### src/rtl/seg7_result_decoder_if.sv
// rtl/seg7_result_decoder_if.sv - display pattern in, decoded result/flags/counters out
interface seg7_result_decoder_if #(
  parameter int CNT_W = 8
);
  logic [7:0]       seg_i;
  logic             err_i;
  logic [3:0]       val_o;
  logic             ovf_o;
  logic             unf_o;
  logic             inv_o;
  logic             valid_o;
  logic [CNT_W-1:0] cnt_ok_o;
  logic [CNT_W-1:0] cnt_err_o;

  modport master (
    output seg_i, err_i,
    input  val_o, ovf_o, unf_o, inv_o, valid_o, cnt_ok_o, cnt_err_o
  );

  modport slave (
    input  seg_i, err_i,
    output val_o, ovf_o, unf_o, inv_o, valid_o, cnt_ok_o, cnt_err_o
  );
endinterface

### src/rtl/seg7_result_decoder.sv
// rtl/seg7_result_decoder.sv - debounced seven-segment/LED decoder to signed result; SEG7_DEC_STATS_EN enables event counters
module seg7_result_decoder #(
  parameter int STABLE_CYCLES = 4,
  parameter int CNT_W         = 8
) (
  input  logic                 clk_2,
  input  logic                 reset_n,
  seg7_result_decoder_if.slave bus
);

  typedef enum logic [1:0] {IDLE, SETTLE, EMIT} state_t;

  localparam logic [7:0] LAST_COUNT = 8'(STABLE_CYCLES - 1);

  state_t     state;
  logic [8:0] cur;
  logic [8:0] samp;
  logic [8:0] last;
  logic       have_last;
  logic [7:0] stab_cnt;

  logic [3:0] val_q;
  logic       ovf_q, unf_q, inv_q, valid_q;

  logic [2:0] digit;
  logic       digit_ok;
  logic [3:0] dec_val;
  logic       dec_ovf, dec_unf, dec_inv;

  assign cur = {bus.err_i, bus.seg_i};

  // Previous-sample register; the FSM compares the live input against it.
  always_ff @(posedge clk_2 or negedge reset_n) begin
    if (!reset_n) samp <= '0;
    else          samp <= cur;
  end

  // Decode the settled code held in samp into value and flags.
  always_comb begin
    digit    = 3'd0;
    digit_ok = 1'b1;
    dec_val  = 4'd0;
    dec_ovf  = 1'b0;
    dec_unf  = 1'b0;
    dec_inv  = 1'b0;
    case (samp[6:0])
      7'b0111111: digit = 3'd0;
      7'b0000110: digit = 3'd1;
      7'b1011011: digit = 3'd2;
      7'b1001111: digit = 3'd3;
      7'b1100110: digit = 3'd4;
      default:    digit_ok = 1'b0;
    endcase
    if (samp[8]) begin
      if (samp[7:0] == 8'b00111111)      dec_ovf = 1'b1;
      else if (samp[7:0] == 8'b00111110) dec_unf = 1'b1;
      else                               dec_inv = 1'b1;
    end else if (!digit_ok || (!samp[7] && digit == 3'd4) || (samp[7] && digit == 3'd0)) begin
      dec_inv = 1'b1;
    end else begin
      dec_val = samp[7] ? (4'd0 - {1'b0, digit}) : {1'b0, digit};
    end
  end

  // Stability FSM: qualify a new code, then register it and pulse valid for one cycle.
  always_ff @(posedge clk_2 or negedge reset_n) begin
    if (!reset_n) begin
      state     <= IDLE;
      stab_cnt  <= 8'd0;
      last      <= 9'd0;
      have_last <= 1'b0;
      val_q     <= 4'd0;
      ovf_q     <= 1'b0;
      unf_q     <= 1'b0;
      inv_q     <= 1'b0;
      valid_q   <= 1'b0;
    end else begin
      valid_q <= 1'b0;
      case (state)
        IDLE: begin
          if (!have_last || cur != last) begin
            state    <= SETTLE;
            stab_cnt <= 8'd1;
          end
        end
        SETTLE: begin
          if (have_last && cur == last) begin
            state <= IDLE;
          end else if (cur != samp) begin
            stab_cnt <= 8'd1;
          end else begin
            stab_cnt <= stab_cnt + 8'd1;
            if (stab_cnt == LAST_COUNT) state <= EMIT;
          end
        end
        EMIT: begin
          val_q     <= dec_val;
          ovf_q     <= dec_ovf;
          unf_q     <= dec_unf;
          inv_q     <= dec_inv;
          valid_q   <= 1'b1;
          last      <= samp;
          have_last <= 1'b1;
          state     <= IDLE;
        end
        default: state <= IDLE;
      endcase
    end
  end

  assign bus.val_o   = val_q;
  assign bus.ovf_o   = ovf_q;
  assign bus.unf_o   = unf_q;
  assign bus.inv_o   = inv_q;
  assign bus.valid_o = valid_q;

`ifdef SEG7_DEC_STATS_EN
  logic [CNT_W-1:0] cnt_ok_q;
  logic [CNT_W-1:0] cnt_err_q;
  localparam logic [CNT_W-1:0] ONE = {{(CNT_W-1){1'b0}}, 1'b1};

  // Saturating event counters, one increment per accepted code.
  always_ff @(posedge clk_2 or negedge reset_n) begin
    if (!reset_n) begin
      cnt_ok_q  <= '0;
      cnt_err_q <= '0;
    end else if (state == EMIT) begin
      if (dec_ovf || dec_unf || dec_inv) begin
        if (cnt_err_q != '1) cnt_err_q <= cnt_err_q + ONE;
      end else begin
        if (cnt_ok_q != '1) cnt_ok_q <= cnt_ok_q + ONE;
      end
    end
  end

  assign bus.cnt_ok_o  = cnt_ok_q;
  assign bus.cnt_err_o = cnt_err_q;
`else
  assign bus.cnt_ok_o  = '0;
  assign bus.cnt_err_o = '0;
`endif

endmodule
### src/flat_wrapper.sv
// flat-port wrapper written by rule: the top's interface ports become plain ports
module seg7_result_decoder_flat 
#(
  parameter int STABLE_CYCLES = 4,
  parameter int CNT_W         = 8
)
  (clk_2, reset_n, bus_seg_i, bus_err_i, bus_val_o, bus_ovf_o, bus_unf_o, bus_inv_o, bus_valid_o, bus_cnt_ok_o, bus_cnt_err_o);
  seg7_result_decoder_if #(.CNT_W(CNT_W)) bus_i ();
  input  logic clk_2;
  input  logic reset_n;
  input wire logic [$bits(bus_i.seg_i)-1:0] bus_seg_i;
  input wire logic [$bits(bus_i.err_i)-1:0] bus_err_i;
  output wire logic [$bits(bus_i.val_o)-1:0] bus_val_o;
  output wire logic [$bits(bus_i.ovf_o)-1:0] bus_ovf_o;
  output wire logic [$bits(bus_i.unf_o)-1:0] bus_unf_o;
  output wire logic [$bits(bus_i.inv_o)-1:0] bus_inv_o;
  output wire logic [$bits(bus_i.valid_o)-1:0] bus_valid_o;
  output wire logic [$bits(bus_i.cnt_ok_o)-1:0] bus_cnt_ok_o;
  output wire logic [$bits(bus_i.cnt_err_o)-1:0] bus_cnt_err_o;
  assign bus_i.seg_i = bus_seg_i;
  assign bus_i.err_i = bus_err_i;
  assign bus_val_o = bus_i.val_o;
  assign bus_ovf_o = bus_i.ovf_o;
  assign bus_unf_o = bus_i.unf_o;
  assign bus_inv_o = bus_i.inv_o;
  assign bus_valid_o = bus_i.valid_o;
  assign bus_cnt_ok_o = bus_i.cnt_ok_o;
  assign bus_cnt_err_o = bus_i.cnt_err_o;
  seg7_result_decoder #(.STABLE_CYCLES(STABLE_CYCLES), .CNT_W(CNT_W)) u_core (.clk_2(clk_2), .reset_n(reset_n), .bus(bus_i));
endmodule
### config.mk
export PLATFORM = ihp-sg13g2
export DESIGN_NAME = seg7_result_decoder_flat
export DESIGN_NICKNAME = d
export VERILOG_FILES = /design/src/rtl/seg7_result_decoder_if.sv /design/src/rtl/seg7_result_decoder.sv /design/src/flat_wrapper.sv
export SDC_FILE = /design/constraint.sdc
export NUM_CORES = 1
export LEC_CHECK = 0
export BUFFER_PORTS_ARGS = -buffer_cell sg13g2_buf_2
export CAP_MARGIN = 10
export CORE_MARGIN = 24
export CORE_UTILIZATION = 55
export DETAILED_ROUTE_END_ITERATION = 8
export PLACE_DENSITY = 0.9
export SETUP_SLACK_MARGIN = 0.2
export SYNTH_ARGS = -nofsm -noshare
export SYNTH_HDL_FRONTEND = slang
export SYNTH_SLANG_ARGS = --single-unit
### constraint.sdc
create_clock -name clk_2 -period 2.8 [get_ports clk_2]
set_clock_uncertainty 0.2 [all_clocks]
set_input_delay 0.56 -clock clk_2 [delete_from_list [all_inputs] [get_ports clk_2]]
set_output_delay 0.56 -clock clk_2 [all_outputs]
set_load 0.01 [all_outputs]
==> impl_results.rst, run 1 <==
.. list-table::
   :header-rows: 1

   * - Metric
     - Value
   * - Initial antenna violation count
     - 0
   * - Arrival time of the worst setup path
     - 1620 ps
   * - Reg2reg end
     - u_core.stab_cnt[7]
   * - Final Slew Violations
     - 0
   * - Post-CTS setup buffers
     - 0
   * - DRC violation count after routing
     - 0
   * - Instance area at placement
     - 3620 um2
   * - Via count
     - 1479
   * - Max H-tree Level
     - 3
   * - Leakage Power
     - 156.1 nW
   * - First-pass GRT wire length
     - 9640 um
   * - Inserted Clock Buffers
     - 9
   * - Register-to-Register Path Depth
     - 5
   * - Wirelength per Cell
     - 26.76 um
   * - Hold path startpoint
     - u_core.have_last
   * - Count of TritonRoute iterations in the first routing pass
     - 4
   * - Initial cell density of the core
     - 58.30%
   * - Critical path fanouts, max
     - 6
   * - Delay-heaviest family, CP
     - simple AND/OR/NAND/NOR gates
   * - Synth top cells by count
     - 36 x sg13g2_dfrbpq_1, 21 x sg13g2_buf_1, 18 x sg13g2_xnor2_1, 14 x sg13g2_nand2_1, 12 x sg13g2_inv_1
   * - Die outline height
     - 127.7 um
   * - Final HPWL DP
     - 4874 um
   * - Count of endpoints failing setup in the final report
     - 0
   * - Cell count after synthesis
     - 200
   * - Number of routed nets with antenna violations
     - 0
   * - Count of warnings emitted by yosys
     - 1
   * - Area of the core
     - 5988 um2
   * - Worst-path cell chain
     - buf_2 > xnor2_1 > nand4_1 > nor3_2 > buf_1 > or2_1 > mux2_1
   * - Number of well taps
     - 0
   * - CTS root buf
     - sg13g2_buf_4
   * - IR drop worst, VDD
     - 1654 uV
   * - Seq/Total Area, Yosys
     - 50.52%
   * - Die width
     - 127.7 um
   * - Placer congestion estimate
     - 0.5007
   * - Die Outline Area
     - 16300 um2
   * - Cts repair resizes
     - 0
   * - Power density over cell area
     - 260.9 nW/um2
   * - Count of max-cap constraint violations
     - 0
   * - Logic depth of the worst path, buffers included
     - 7
   * - Flip-flop and latch count after synthesis
     - 36
   * - Antenna diode count
     - 0
   * - Slew headroom
     - 90.29%
   * - Most instantiated library cell after synthesis
     - sg13g2_dfrbpq_1
   * - Routed Wire Length
     - 6236 um
   * - Number of port buffers
     - 18
   * - Result of the run
     - finished clean
   * - Count of clock tree sinks
     - 36
   * - R2R Path Start
     - u_core.samp[0]
   * - Class of the tightest hold or removal check
     - reg2reg
   * - Num ports
     - 35
   * - Flop2flop setup slack
     - 1270 ps
   * - Startpoint class of the critical path
     - primary input
   * - Crit-path max cell delay
     - 220 ps
   * - Sink of the worst hold path
     - u_core.have_last
   * - Most area-consuming cells after synthesis
     - sg13g2_dfrbpq_1 51%, sg13g2_xnor2_1 7.5%, sg13g2_buf_1 4.4%
   * - Number of max-fanout violations in the final report
     - 0
   * - Peak Freq
     - 583.2 MHz
   * - Layout overhead on the synthesized area
     - 8.056%
   * - Number of global-route vias before repair
     - 1497
   * - Ratio of cells with drive above 1 in the final layout
     - 13.30%
   * - Portion of the clock cycle consumed by the worst path in the final layout
     - 61.24%
   * - Cell taking the most area after synthesis
     - sg13g2_dfrbpq_1
   * - Critical path's slowest cell
     - sg13g2_nor3_2
   * - Via count normalized by instance count
     - 6.348
   * - Number of rows created at floorplan
     - 20
   * - Final global-route overflow total
     - 0
   * - Drt first-iter violations
     - 101
   * - Clock tree from TritonCTS
     - done
   * - Bufs on Longest Clock Path
     - 2
   * - Hold violation count in the final report
     - 0
   * - Worst hold margin
     - 86.68 ps
   * - Critical Setup Path Class
     - in2reg
   * - Pin count of the biggest net entering global routing
     - 9
   * - Post-route standard cell area excluding fillers
     - 3772 um2
   * - Unrepaired setup endpoints after global routing
     - false
   * - CP bufs+invs
     - 2
   * - Worst endpoint required time
     - 2700 ps
   * - Number of nets in the layout
     - 242
   * - Fill cell total of the finished layout
     - 304
   * - Tot GR Track Use
     - 5.574%
   * - Most used flip-flop cell after synthesis
     - sg13g2_dfrbpq_1
   * - Actual transition at the worst max-transition pin
     - 243.4 ps
   * - Source-to-sink clock delay at the later pin of the worst-skew pair
     - 220 ps
   * - Synth unique cells
     - 28
   * - Average instance area after synthesis
     - 17.45 um2
   * - Endpoint class of the critical path
     - flip-flop
   * - Area share of the largest cell type after synthesis
     - 50.52%
   * - Quantity of hold-fixing buffers added after cts
     - 0
   * - Clock edge transition at the registers on the reported setup and hold paths
     - 40 ps
   * - Netlist area before placement
     - 3491 um2
   * - Minimum clock period
     - 1715 ps
   * - Number of cells on the worst hold path
     - 1
   * - Final setup TNS
     - 0 ps
==> state kept, by name, summed over array words and instances (netlist names) <==
signal and flops:
u_core.samp 9, u_core.bus.unf_o 1, u_core.state 2, u_core.bus.val_o 3, u_core.bus.valid_o 1, u_core.bus.ovf_o 1, u_core.have_last 1, u_core.bus.inv_o 1
u_core.stab_cnt 8, u_core.last 9
==> cell families (layout without fill, tap and decap cells) <==
| kind of cell | after synthesis | in the layout | synth area share, % |
|---|---|---|---|
| AND/OR/NAND/NOR | 72 | 72 | 19.85 |
| flip-flops | 36 | 36 | 50.52 |
| buffers and inverters | 36 | 54 | 8.264 |
| AO/OA/AOI/OAI | 27 | 27 | 8.628 |
| XOR/XNOR | 20 | 20 | 8.316 |
| multiplexers | 8 | 8 | 4.210 |
| other | 1 | 16 | 0.2079 |
==> where the power goes <==
| group | switching (W) | total (W) | internal (W) |
|---|---|---|---|
| combinational | 0.0000287 | 0.0000436 | 0.0000148 |
| sequential | 0.00000701 | 0.000699 | 0.000692 |
| clock | 0.000120 | 0.000242 | 0.000122 |
| total | 0.000156 | 0.000984 | 0.000828 |
==> worst max path at each step <==
stage                  from                 end  slack, ps
6_report       bus_seg_i[0]  u_core.stab_cnt[0]       1090
5_1_grt        bus_seg_i[0]  u_core.stab_cnt[0]       1020
2_1_floorplan  bus_seg_i[5]  u_core.stab_cnt[6]       1170
3_3_place_gp   bus_seg_i[0]  u_core.stab_cnt[0]        950
4_1_cts        bus_seg_i[0]  u_core.stab_cnt[0]       1120
3_5_place_dp   bus_seg_i[0]  u_core.stab_cnt[0]        890
==> metrics by stage <==
step / instances / total power [W] / setup slack, ps / util (%)
5_1_grt: 233 / 0.001017 / 1016 / 63.00
6_report: 233 / 0.0009842 / 1085 / 63.00
4_1_cts: 233 / 0.0009898 / 1119 / 63.00
3_5_place_dp: 220 / 0.0007483 / 888.0 / 60.45
2_1_floorplan: 215 / 0.0007352 / 1174 / -
3_3_place_gp: 220 / 0.0007460 / 949.7 / 60.45
==> area by class of cell <==
type	count	area [um2]	area share, %
sequential	36	1764	46.75
timing repair buffer	29	243.1	6.445
clock buffer	9	130.6	3.463
multi-input combinational	127	1432	37.95
inverter	12	65.32	1.732
clock inverter	4	21.77	0.5772
tie	16	116.1	3.078
==> layout by cell type (no fill, tap or decap), types with 5 or more instances in the layout <==
| cell | Yosys | layout |
|---|---|---|
| sg13g2_dfrbpq_1 | 36 | 36 |
| sg13g2_xnor2_1 | 18 | 18 |
| sg13g2_buf_2 | 0 | 18 |
| sg13g2_inv_1 | 12 | 16 |
| sg13g2_tielo | 1 | 16 |
| sg13g2_nand2_1 | 14 | 14 |
| sg13g2_o21ai_1 | 11 | 11 |
| sg13g2_buf_1 | 21 | 11 |
| sg13g2_nor2_1 | 10 | 10 |
| sg13g2_buf_4 | 0 | 9 |
| sg13g2_mux2_1 | 7 | 7 |
| sg13g2_nand4_1 | 7 | 7 |
| sg13g2_a221oi_1 | 7 | 7 |
| sg13g2_or4_1 | 6 | 6 |
| sg13g2_nand3_1 | 6 | 6 |
| sg13g2_nor3_1 | 5 | 5 |
| sg13g2_nor4_1 | 5 | 5 |
| sg13g2_a21o_1 | 5 | 5 |
==> routing by layer <==
layer   track usage [%]  routed length, um  up-vias
Metal5                0                  0        -
Metal4                0                250        0
Metal3            8.517               2738       57
Metal2            14.46               3247      670
Metal1                -                  -      752
(Power assumes the default switching activity.)
==> run 2: changes to the inputs <==
- clock period: 2.8 -> 1.6 ns (I/O delays scaled with it)
==> impl_results.rst, run 2 (synthesis results as in run 1) <==
.. list-table::
   :header-rows: 1

   * - Metric
     - Value
   * - Critical path destination
     - u_core.stab_cnt[0]
   * - Flop2flop setup slack
     - 160 ps (-1110 ps)
   * - Slew headroom
     - 90.95% (+0.66 points)
   * - Final global-route overflow total
     - 0 (unchanged)
   * - Area of the multi-input gates
     - 1442 um2 (+0.76%)
   * - Largest registers in the final layout
     - u_core.last (9), u_core.samp (9), u_core.stab_cnt (8)
   * - Number of rows created at floorplan
     - 20 (unchanged)
   * - Area of the core
     - 5988 um2 (unchanged)
   * - Worst endpoint required time
     - 1510 ps (-1190 ps)
   * - Power share of the combinational group
     - 5.9% (+1.5 points)
   * - Final Slew Violations
     - 0 (unchanged)
   * - Source-to-sink clock delay at the later pin of the worst-skew pair
     - 220 ps (about the same)
   * - Critical Setup Path Class
     - reg2reg
   * - Timing startpoint of the critical path
     - u_core.samp[8]
   * - Antenna diode count
     - 0 (unchanged)
   * - Arrival time of the worst setup path
     - 1350 ps (-270 ps)
   * - Leading cell type in the layout, fill and taps excluded
     - sg13g2_dfrbpq_1
   * - Bufs on Longest Clock Path
     - 2 (unchanged)
   * - R2R Path Start
     - u_core.samp[8]
   * - Metal3 Usage GRT
     - 8.761% (+0.24 points)
   * - First-pass GRT wire length
     - 9864 um (+2.3%)
   * - Max H-tree Level
     - 3 (unchanged)
   * - Number of global-route vias before repair
     - 1571 (+4.9%)
   * - Startpoint class of the critical path
     - flip-flop
   * - Final HPWL DP
     - 4724 um (-3.1%)
   * - Die Outline Area
     - 16300 um2 (unchanged)
   * - Number of max-fanout violations in the final report
     - 0 (unchanged)
   * - Minimum clock period
     - 1437 ps
   * - Wirelength per Cell
     - 25.57 um (-4.5%)
   * - Fraction of Metal2 tracks used by global routing
     - 14.05% (-0.41 points)
   * - Clock edge transition at the registers on the reported setup and hold paths
     - 40 ps (about the same)
   * - Critical path's slowest cell
     - sg13g2_dfrbpq_2
   * - Num ports
     - 35 (unchanged)
   * - Initial cell density of the core
     - 58.30% (unchanged)
   * - IR drop worst, VDD
     - 6090 uV (+270%)
   * - Worst hold margin
     - 87.82 ps (+1.146 ps)
   * - Sequential cell area
     - 1773 um2 (+0.51%)
   * - Metal4 Usage GRT
     - 0.3200% (+0.32 points)
   * - Critical path fanouts, max
     - 6 (unchanged)
   * - Pin count of the biggest net entering global routing
     - 9 (unchanged)
   * - Placer congestion estimate
     - 0.4987 (-0.40%)
   * - Leakage Power
     - 142.3 nW (-8.9%)
   * - Count of max-cap constraint violations
     - 0 (unchanged)
   * - Most frequent cells in the layout
     - 31 x sg13g2_dfrbpq_1, 27 x sg13g2_buf_1, 21 x sg13g2_buf_2, 18 x sg13g2_xnor2_1
   * - Unrepaired setup endpoints after global routing
     - true
   * - Power density over cell area
     - 427.9 nW/um2 (+64%)
   * - Share of power burned in registers
     - 69.9% (-1.1 points)
   * - Clock network fraction of design power
     - 24.2% (-0.4 points)
   * - Worst-path cell chain
     - xnor2_1 > nand4_1 > buf_2 > nor3_2 > buf_1 > nand2_1 > mux2_1
   * - Result of the run
     - finished clean
   * - Clock tree from TritonCTS
     - done
   * - Die width
     - 127.7 um (unchanged)
   * - Instance area at placement
     - 3672 um2 (+1.5%)
   * - Layout overhead on the synthesized area
     - 16.94%
   * - Number of well taps
     - 0 (unchanged)
   * - Class of the tightest hold or removal check
     - reg2reg
   * - Routed Wire Length
     - 6673 um (+7.0%)
   * - Count of clock tree sinks
     - 36 (unchanged)
   * - Initial antenna violation count
     - 0 (unchanged)
   * - Setup slack at placement
     - 8.979 ps (-879.0 ps)
   * - Number of port buffers
     - 18 (unchanged)
   * - Switching Share
     - 15.84% (+0.019 points)
   * - Post-route standard cell area excluding fillers
     - 4082 um2 (+8.2%)
   * - Crit-path max cell delay
     - 210 ps (about the same)
   * - Worst setup margin
     - 162.9 ps (-922.4 ps)
   * - Register-to-Register Path Depth
     - 7 (+2)
   * - Portion of the clock cycle consumed by the worst path in the final layout
     - 89.82%
   * - Grt peak-use layer
     - Metal2
   * - Endpoint class of the critical path
     - flip-flop
   * - Die outline height
     - 127.7 um (unchanged)
   * - Internal power component
     - 0.001470 W (+77%)
   * - Inserted Clock Buffers
     - 9 (unchanged)
   * - Count of endpoints failing setup in the final report
     - 0 (unchanged)
   * - Actual transition at the worst max-transition pin
     - 226.8 ps (-16.57 ps)
   * - DRC violation count after routing
     - 0 (unchanged)
   * - Hold violation count in the final report
     - 0 (unchanged)
   * - Net switching power of the design
     - 0.0002767 W (+78%)
   * - Peak Freq
     - 695.8 MHz
   * - Ratio of cells with drive above 1 in the final layout
     - 15.33% (+2.0 points)
   * - Drt first-iter violations
     - 151 (+50%)
   * - Number of nets in the layout
     - 270 (+12%)
   * - Count of TritonRoute iterations in the first routing pass
     - 4 (unchanged)
   * - Fill cell total of the finished layout
     - 284 (-6.6%)
   * - CTS root buf
     - sg13g2_buf_4
   * - Tot GR Track Use
     - 5.625% (+0.051 points)
   * - Via count normalized by instance count
     - 6.234 (-1.8%)
   * - Reg2reg end
     - u_core.stab_cnt[0]
   * - Via count
     - 1627 (+10%)
   * - Util after Layout
     - 68.18% (+5.2 points)
   * - Number of routed nets with antenna violations
     - 0 (unchanged)
## run 2: cell count changes in the layout (fill, tap and decap cells not counted), sizes merged
cell,delta
buf,+19
dlygate4sd3,+9
## run 2: per-layer routing
metal / routed length, um / part of all wire [%] / vias up
Metal4: 361 / 5.4 / 0
Metal2: 3320 / 50 / 749
Metal5: 0 / 0 / -
Metal3: 2992 / 45 / 70
Metal1: - / - / 808
## run 2: area by class of cell
class / count / share of cell area (%)
clock buffer: 9 / 3.200
clock inverter: 4 / 0.5333
inverter: 12 / 1.600
multi-input combinational: 127 / 35.33
sequential: 36 / 43.42
tie: 16 / 2.844
timing repair buffer: 57 / 13.07
## run 2: worst min path at each step
stage / cells after the start / slack, ps / start / endpoint
after global routing: 1 / 110 / u_core.have_last / u_core.have_last
after CTS: 1 / 1 / bus_seg_i[3] / u_core.samp[3]
final: 1 / 90 / u_core.have_last / u_core.have_last
after detailed placement: 1 / 80 / u_core.have_last / u_core.have_last
after global placement: 2 / 70 / u_core.bus.ovf_o / u_core.bus.ovf_o
after floorplan: 1 / 60 / u_core.have_last / u_core.have_last
## run 2: critical path, delay by kind of cell, from the launching register on
family                 cells  cell delay (ps)
buffers and inverters      2              250
AND/OR/NAND/NOR            3              430
flip-flops                 1              210
XOR/XNOR                   1              120
multiplexers               1              110
## run 2: what timing repair did
| action | CTS | global route |
|---|---|---|
| setup buffers | 2 | 10 |
| hold buffers | 2 | 7 |
| setup endpoints to repair | 7 | 11 |
| pin swaps | 4 | 12 |
| endpoints found under the hold margin | 2 | 7 |
| gates resized for setup | 4 | 3 |
## run 2: metrics by stage
step,TNS (ps),std cells,power [W]
2_1_floorplan,0,215,0.001287
3_3_place_gp,-9.191,227,0.001309
3_5_place_dp,0,227,0.001312
4_1_cts,0,244,0.001732
5_1_grt,0,261,0.001804
6_report,0,261,0.001747
## run 2: power groups by stage
stage	clock network, W	logic (W)	registers [W]
after global routing	0.000469	0.000115	0.00122
final	0.000423	0.000104	0.00122
after floorplan	0	0.0000551	0.00123
after global placement	0	0.0000763	0.00123
after CTS	0.000428	0.0000829	0.00122
after detailed placement	0	0.0000793	0.00123
==> run 3: changes to the inputs <==
- CELL_PAD_IN_SITES_DETAIL_PLACEMENT: unset -> 0
- CELL_PAD_IN_SITES_GLOBAL_PLACEMENT: unset -> 1
- CORE_UTILIZATION: 55 -> 45
- PLACE_DENSITY: 0.9 -> 0.91
==> impl_results.rst, run 3 (synthesis results as in run 1) <==
.. list-table::
   :header-rows: 1

   * - Metric
     - Value
   * - Result of the run
     - finished clean
   * - Largest registers in the final layout
     - u_core.last (9), u_core.samp (9), u_core.stab_cnt (8)
   * - Tot GR Track Use
     - 4.620% (-1.0 points)
   * - Initial cell density of the core
     - 47.79% (-11 points)
   * - Unrepaired setup endpoints after global routing
     - true
   * - Die Outline Area
     - 18520 um2 (+14%)
   * - Worst-path cell chain
     - xnor2_1 > nand4_1 > buf_2 > buf_8 > nor3_2 > a221oi_1 > o21ai_1
   * - Num ports
     - 35 (unchanged)
   * - CTS root buf
     - sg13g2_buf_4
   * - Count of max-cap constraint violations
     - 0 (unchanged)
   * - CP bufs+invs
     - 2 (unchanged)
   * - Most frequent cells in the layout
     - 32 x sg13g2_dfrbpq_1, 22 x sg13g2_buf_2, 18 x sg13g2_xnor2_1, 17 x sg13g2_buf_1
   * - Register-to-Register Path Depth
     - 7 (unchanged)
   * - Class of the tightest hold or removal check
     - reg2reg
   * - First-pass GRT wire length
     - 9381 um (-4.9%)
   * - R2R Path Start
     - u_core.samp[5]
   * - Minimum clock period
     - 1383 ps (-53.73 ps)
   * - Worst hold margin
     - 84.92 ps (-2.902 ps)
   * - Die outline height
     - 136.1 um (+6.6%)
   * - Routed Wire Length
     - 6054 um (-9.3%)
   * - IR drop worst, VDD
     - 2632 uV (-57%)
   * - Number of cells on the worst hold path
     - 2 (+1)
   * - Arrival time of the worst setup path
     - 1270 ps (-80 ps)
   * - Number of routed nets with antenna violations
     - 0 (unchanged)
   * - Flop2flop setup slack
     - 220 ps (+50 ps)
   * - Metal2 wire length
     - 2999 um (-9.7%)
   * - Actual transition at the worst max-transition pin
     - 234.0 ps (+7.180 ps)
   * - Slew headroom
     - 90.67% (-0.29 points)
   * - Leading cell type in the layout, fill and taps excluded
     - sg13g2_dfrbpq_1
   * - Endpoint class of the critical path
     - flip-flop
   * - Count of TritonRoute iterations in the first routing pass
     - 4 (unchanged)
   * - Sink of the worst hold path
     - u_core.bus.unf_o
   * - Delay-heaviest family, CP
     - simple AND/OR/NAND/NOR gates
   * - Power density over cell area
     - 429.2 nW/um2 (+0.30%)
   * - Number of nets in the layout
     - 262 (-3.0%)
   * - Number of well taps
     - 0 (unchanged)
   * - DRC violation count after routing
     - 0 (unchanged)
   * - Antenna diode count
     - 0 (unchanged)
   * - Hold path startpoint
     - u_core.bus.unf_o
   * - Metal3 wirelength from detailed routing
     - 2869 um (-4.1%)
   * - Source-to-sink clock delay at the later pin of the worst-skew pair
     - 220 ps (about the same)
   * - Worst endpoint required time
     - 1490 ps (-20 ps)
   * - Reg2reg end
     - u_core.stab_cnt[5]
   * - Final setup TNS
     - 0 ps (unchanged)
   * - Pin count of the biggest net entering global routing
     - 9 (unchanged)
   * - Number of global-route vias before repair
     - 1528 (-2.7%)
   * - Layout overhead on the synthesized area
     - 15.75%
   * - Util after Layout
     - 55.32% (-13 points)
   * - Number of rows created at floorplan
     - 22 (+10%)
   * - Overall power of the completed layout
     - 0.001734 W (-0.72%)
   * - Count of clock tree sinks
     - 36 (unchanged)
   * - Via count normalized by instance count
     - 5.826 (-6.5%)
   * - Ratio of cells with drive above 1 in the final layout
     - 16.21% (+0.88 points)
   * - Bufs on Longest Clock Path
     - 2 (unchanged)
   * - Drt first-iter violations
     - 86 (-43%)
   * - Sum of Metal4 wire segment lengths after detailed routing
     - 185 um (-49%)
   * - Final HPWL DP
     - 4618 um (-2.2%)
   * - Via count
     - 1474 (-9.4%)
   * - Critical path fanouts, max
     - 6 (unchanged)
   * - Clock edge transition at the registers on the reported setup and hold paths
     - 40 ps (about the same)
   * - Die width
     - 136.1 um (+6.6%)
   * - Crit-path max cell delay
     - 190 ps (-20 ps)
   * - Inserted Clock Buffers
     - 9 (unchanged)
   * - Instance area at placement
     - 3672 um2 (unchanged)
   * - Number of max-fanout violations in the final report
     - 0 (unchanged)
   * - Wirelength per Cell
     - 23.93 um (-6.4%)
   * - Count of endpoints failing setup in the final report
     - 0 (unchanged)
   * - Clock tree from TritonCTS
     - done
   * - Post-route standard cell area excluding fillers
     - 4041 um2 (-1.0%)
   * - Peak Freq
     - 722.9 MHz (+3.9%)
   * - Portion of the clock cycle consumed by the worst path in the final layout
     - 86.46% (-3.4 points)
   * - Leakage Power
     - 223.0 nW (+57%)
   * - Hold violation count in the final report
     - 0 (unchanged)
   * - Critical path's slowest cell
     - sg13g2_dfrbpq_2
   * - Number of port buffers
     - 18 (unchanged)
   * - Max H-tree Level
     - 3 (unchanged)
   * - Area of the core
     - 7305 um2 (+22%)
   * - Initial antenna violation count
     - 0 (unchanged)
   * - Final global-route overflow total
     - 0 (unchanged)
   * - Placer congestion estimate
     - 0.4973 (-0.28%)
   * - Final Slew Violations
     - 0 (unchanged)
   * - Fill cell total of the finished layout
     - 406 (+43%)
   * - Critical Setup Path Class
     - reg2reg
   * - Startpoint class of the critical path
     - flip-flop
==> run 3: changes by cell type in the layout (fill, tap and decap cells not counted), sizes merged <==
cell,delta
buf,-8
==> run 3: layout make-up <==
class | count | area (um2) | area share, %
Tie cell | 16 | 116.1 | 2.874
Clock inverter | 4 | 21.77 | 0.5388
Timing Repair Buffer | 49 | 493.5 | 12.21
Inverter | 12 | 65.32 | 1.617
Clock buffer | 9 | 130.6 | 3.233
Multi-Input combinational cell | 127 | 1442 | 35.70
Sequential cell | 36 | 1771 | 43.83
==> run 3: repair_timing <==
| item | 4_1_cts | 5_1_grt |
|---|---|---|
| pin swaps | 2 | 12 |
| setup endpoints to repair | 8 | 13 |
| resized for setup | 2 | 7 |
| hold endpoints to repair | 1 | 8 |
| setup buffers | 2 | 2 |
| hold buffers | 1 | 8 |
==> run 3: through the flow <==
stage | setup slack [ps] | cells
6_report | 216.6 | 253
5_1_grt | 132.6 | 253
2_1_floorplan | 213.8 | 215
3_3_place_gp | -20.51 | 227
4_1_cts | 210.1 | 243
3_5_place_dp | -46.44 | 227
==> run 3: how the worst max path moves through the flow <==
stage	startpoint	to	slack [ps]	cells past startpoint
finish	u_core.samp[5]	u_core.stab_cnt[5]	220	7
global route	u_core.samp[5]	u_core.stab_cnt[5]	130	7
CTS	u_core.samp[2]	u_core.stab_cnt[5]	210	6
detailed placement	bus_seg_i[5]	u_core.stab_cnt[5]	-50	7
global placement	bus_seg_i[5]	u_core.stab_cnt[5]	-20	7
floorplan	bus_seg_i[5]	u_core.stab_cnt[6]	210	5
==> run 3: tightest hold or removal path, delay by kind of cell (launching register included) <==
kind             cells  cell delay [ps]
AND/OR/NAND/NOR      1               40
AO/OA/AOI/OAI        1               40
flip-flops           1              180
==> run 3: where the power goes <==
group	internal, W	total (W)	switching (W)
Combinational	0.0000435	0.000102	0.0000582
Clock	0.000213	0.000414	0.000201
Sequential	0.00121	0.00122	0.00000562
Total	0.00147	0.00173	0.000264
==> run 3: metal layers <==
metal | up-vias | track usage, % | part of all wire (%)
Metal1 | 795 | - | -
Metal2 | 647 | 10.79 | 50
Metal3 | 32 | 7.984 | 47
Metal4 | 0 | 0 | 3.1
Metal5 | - | 0 | 0
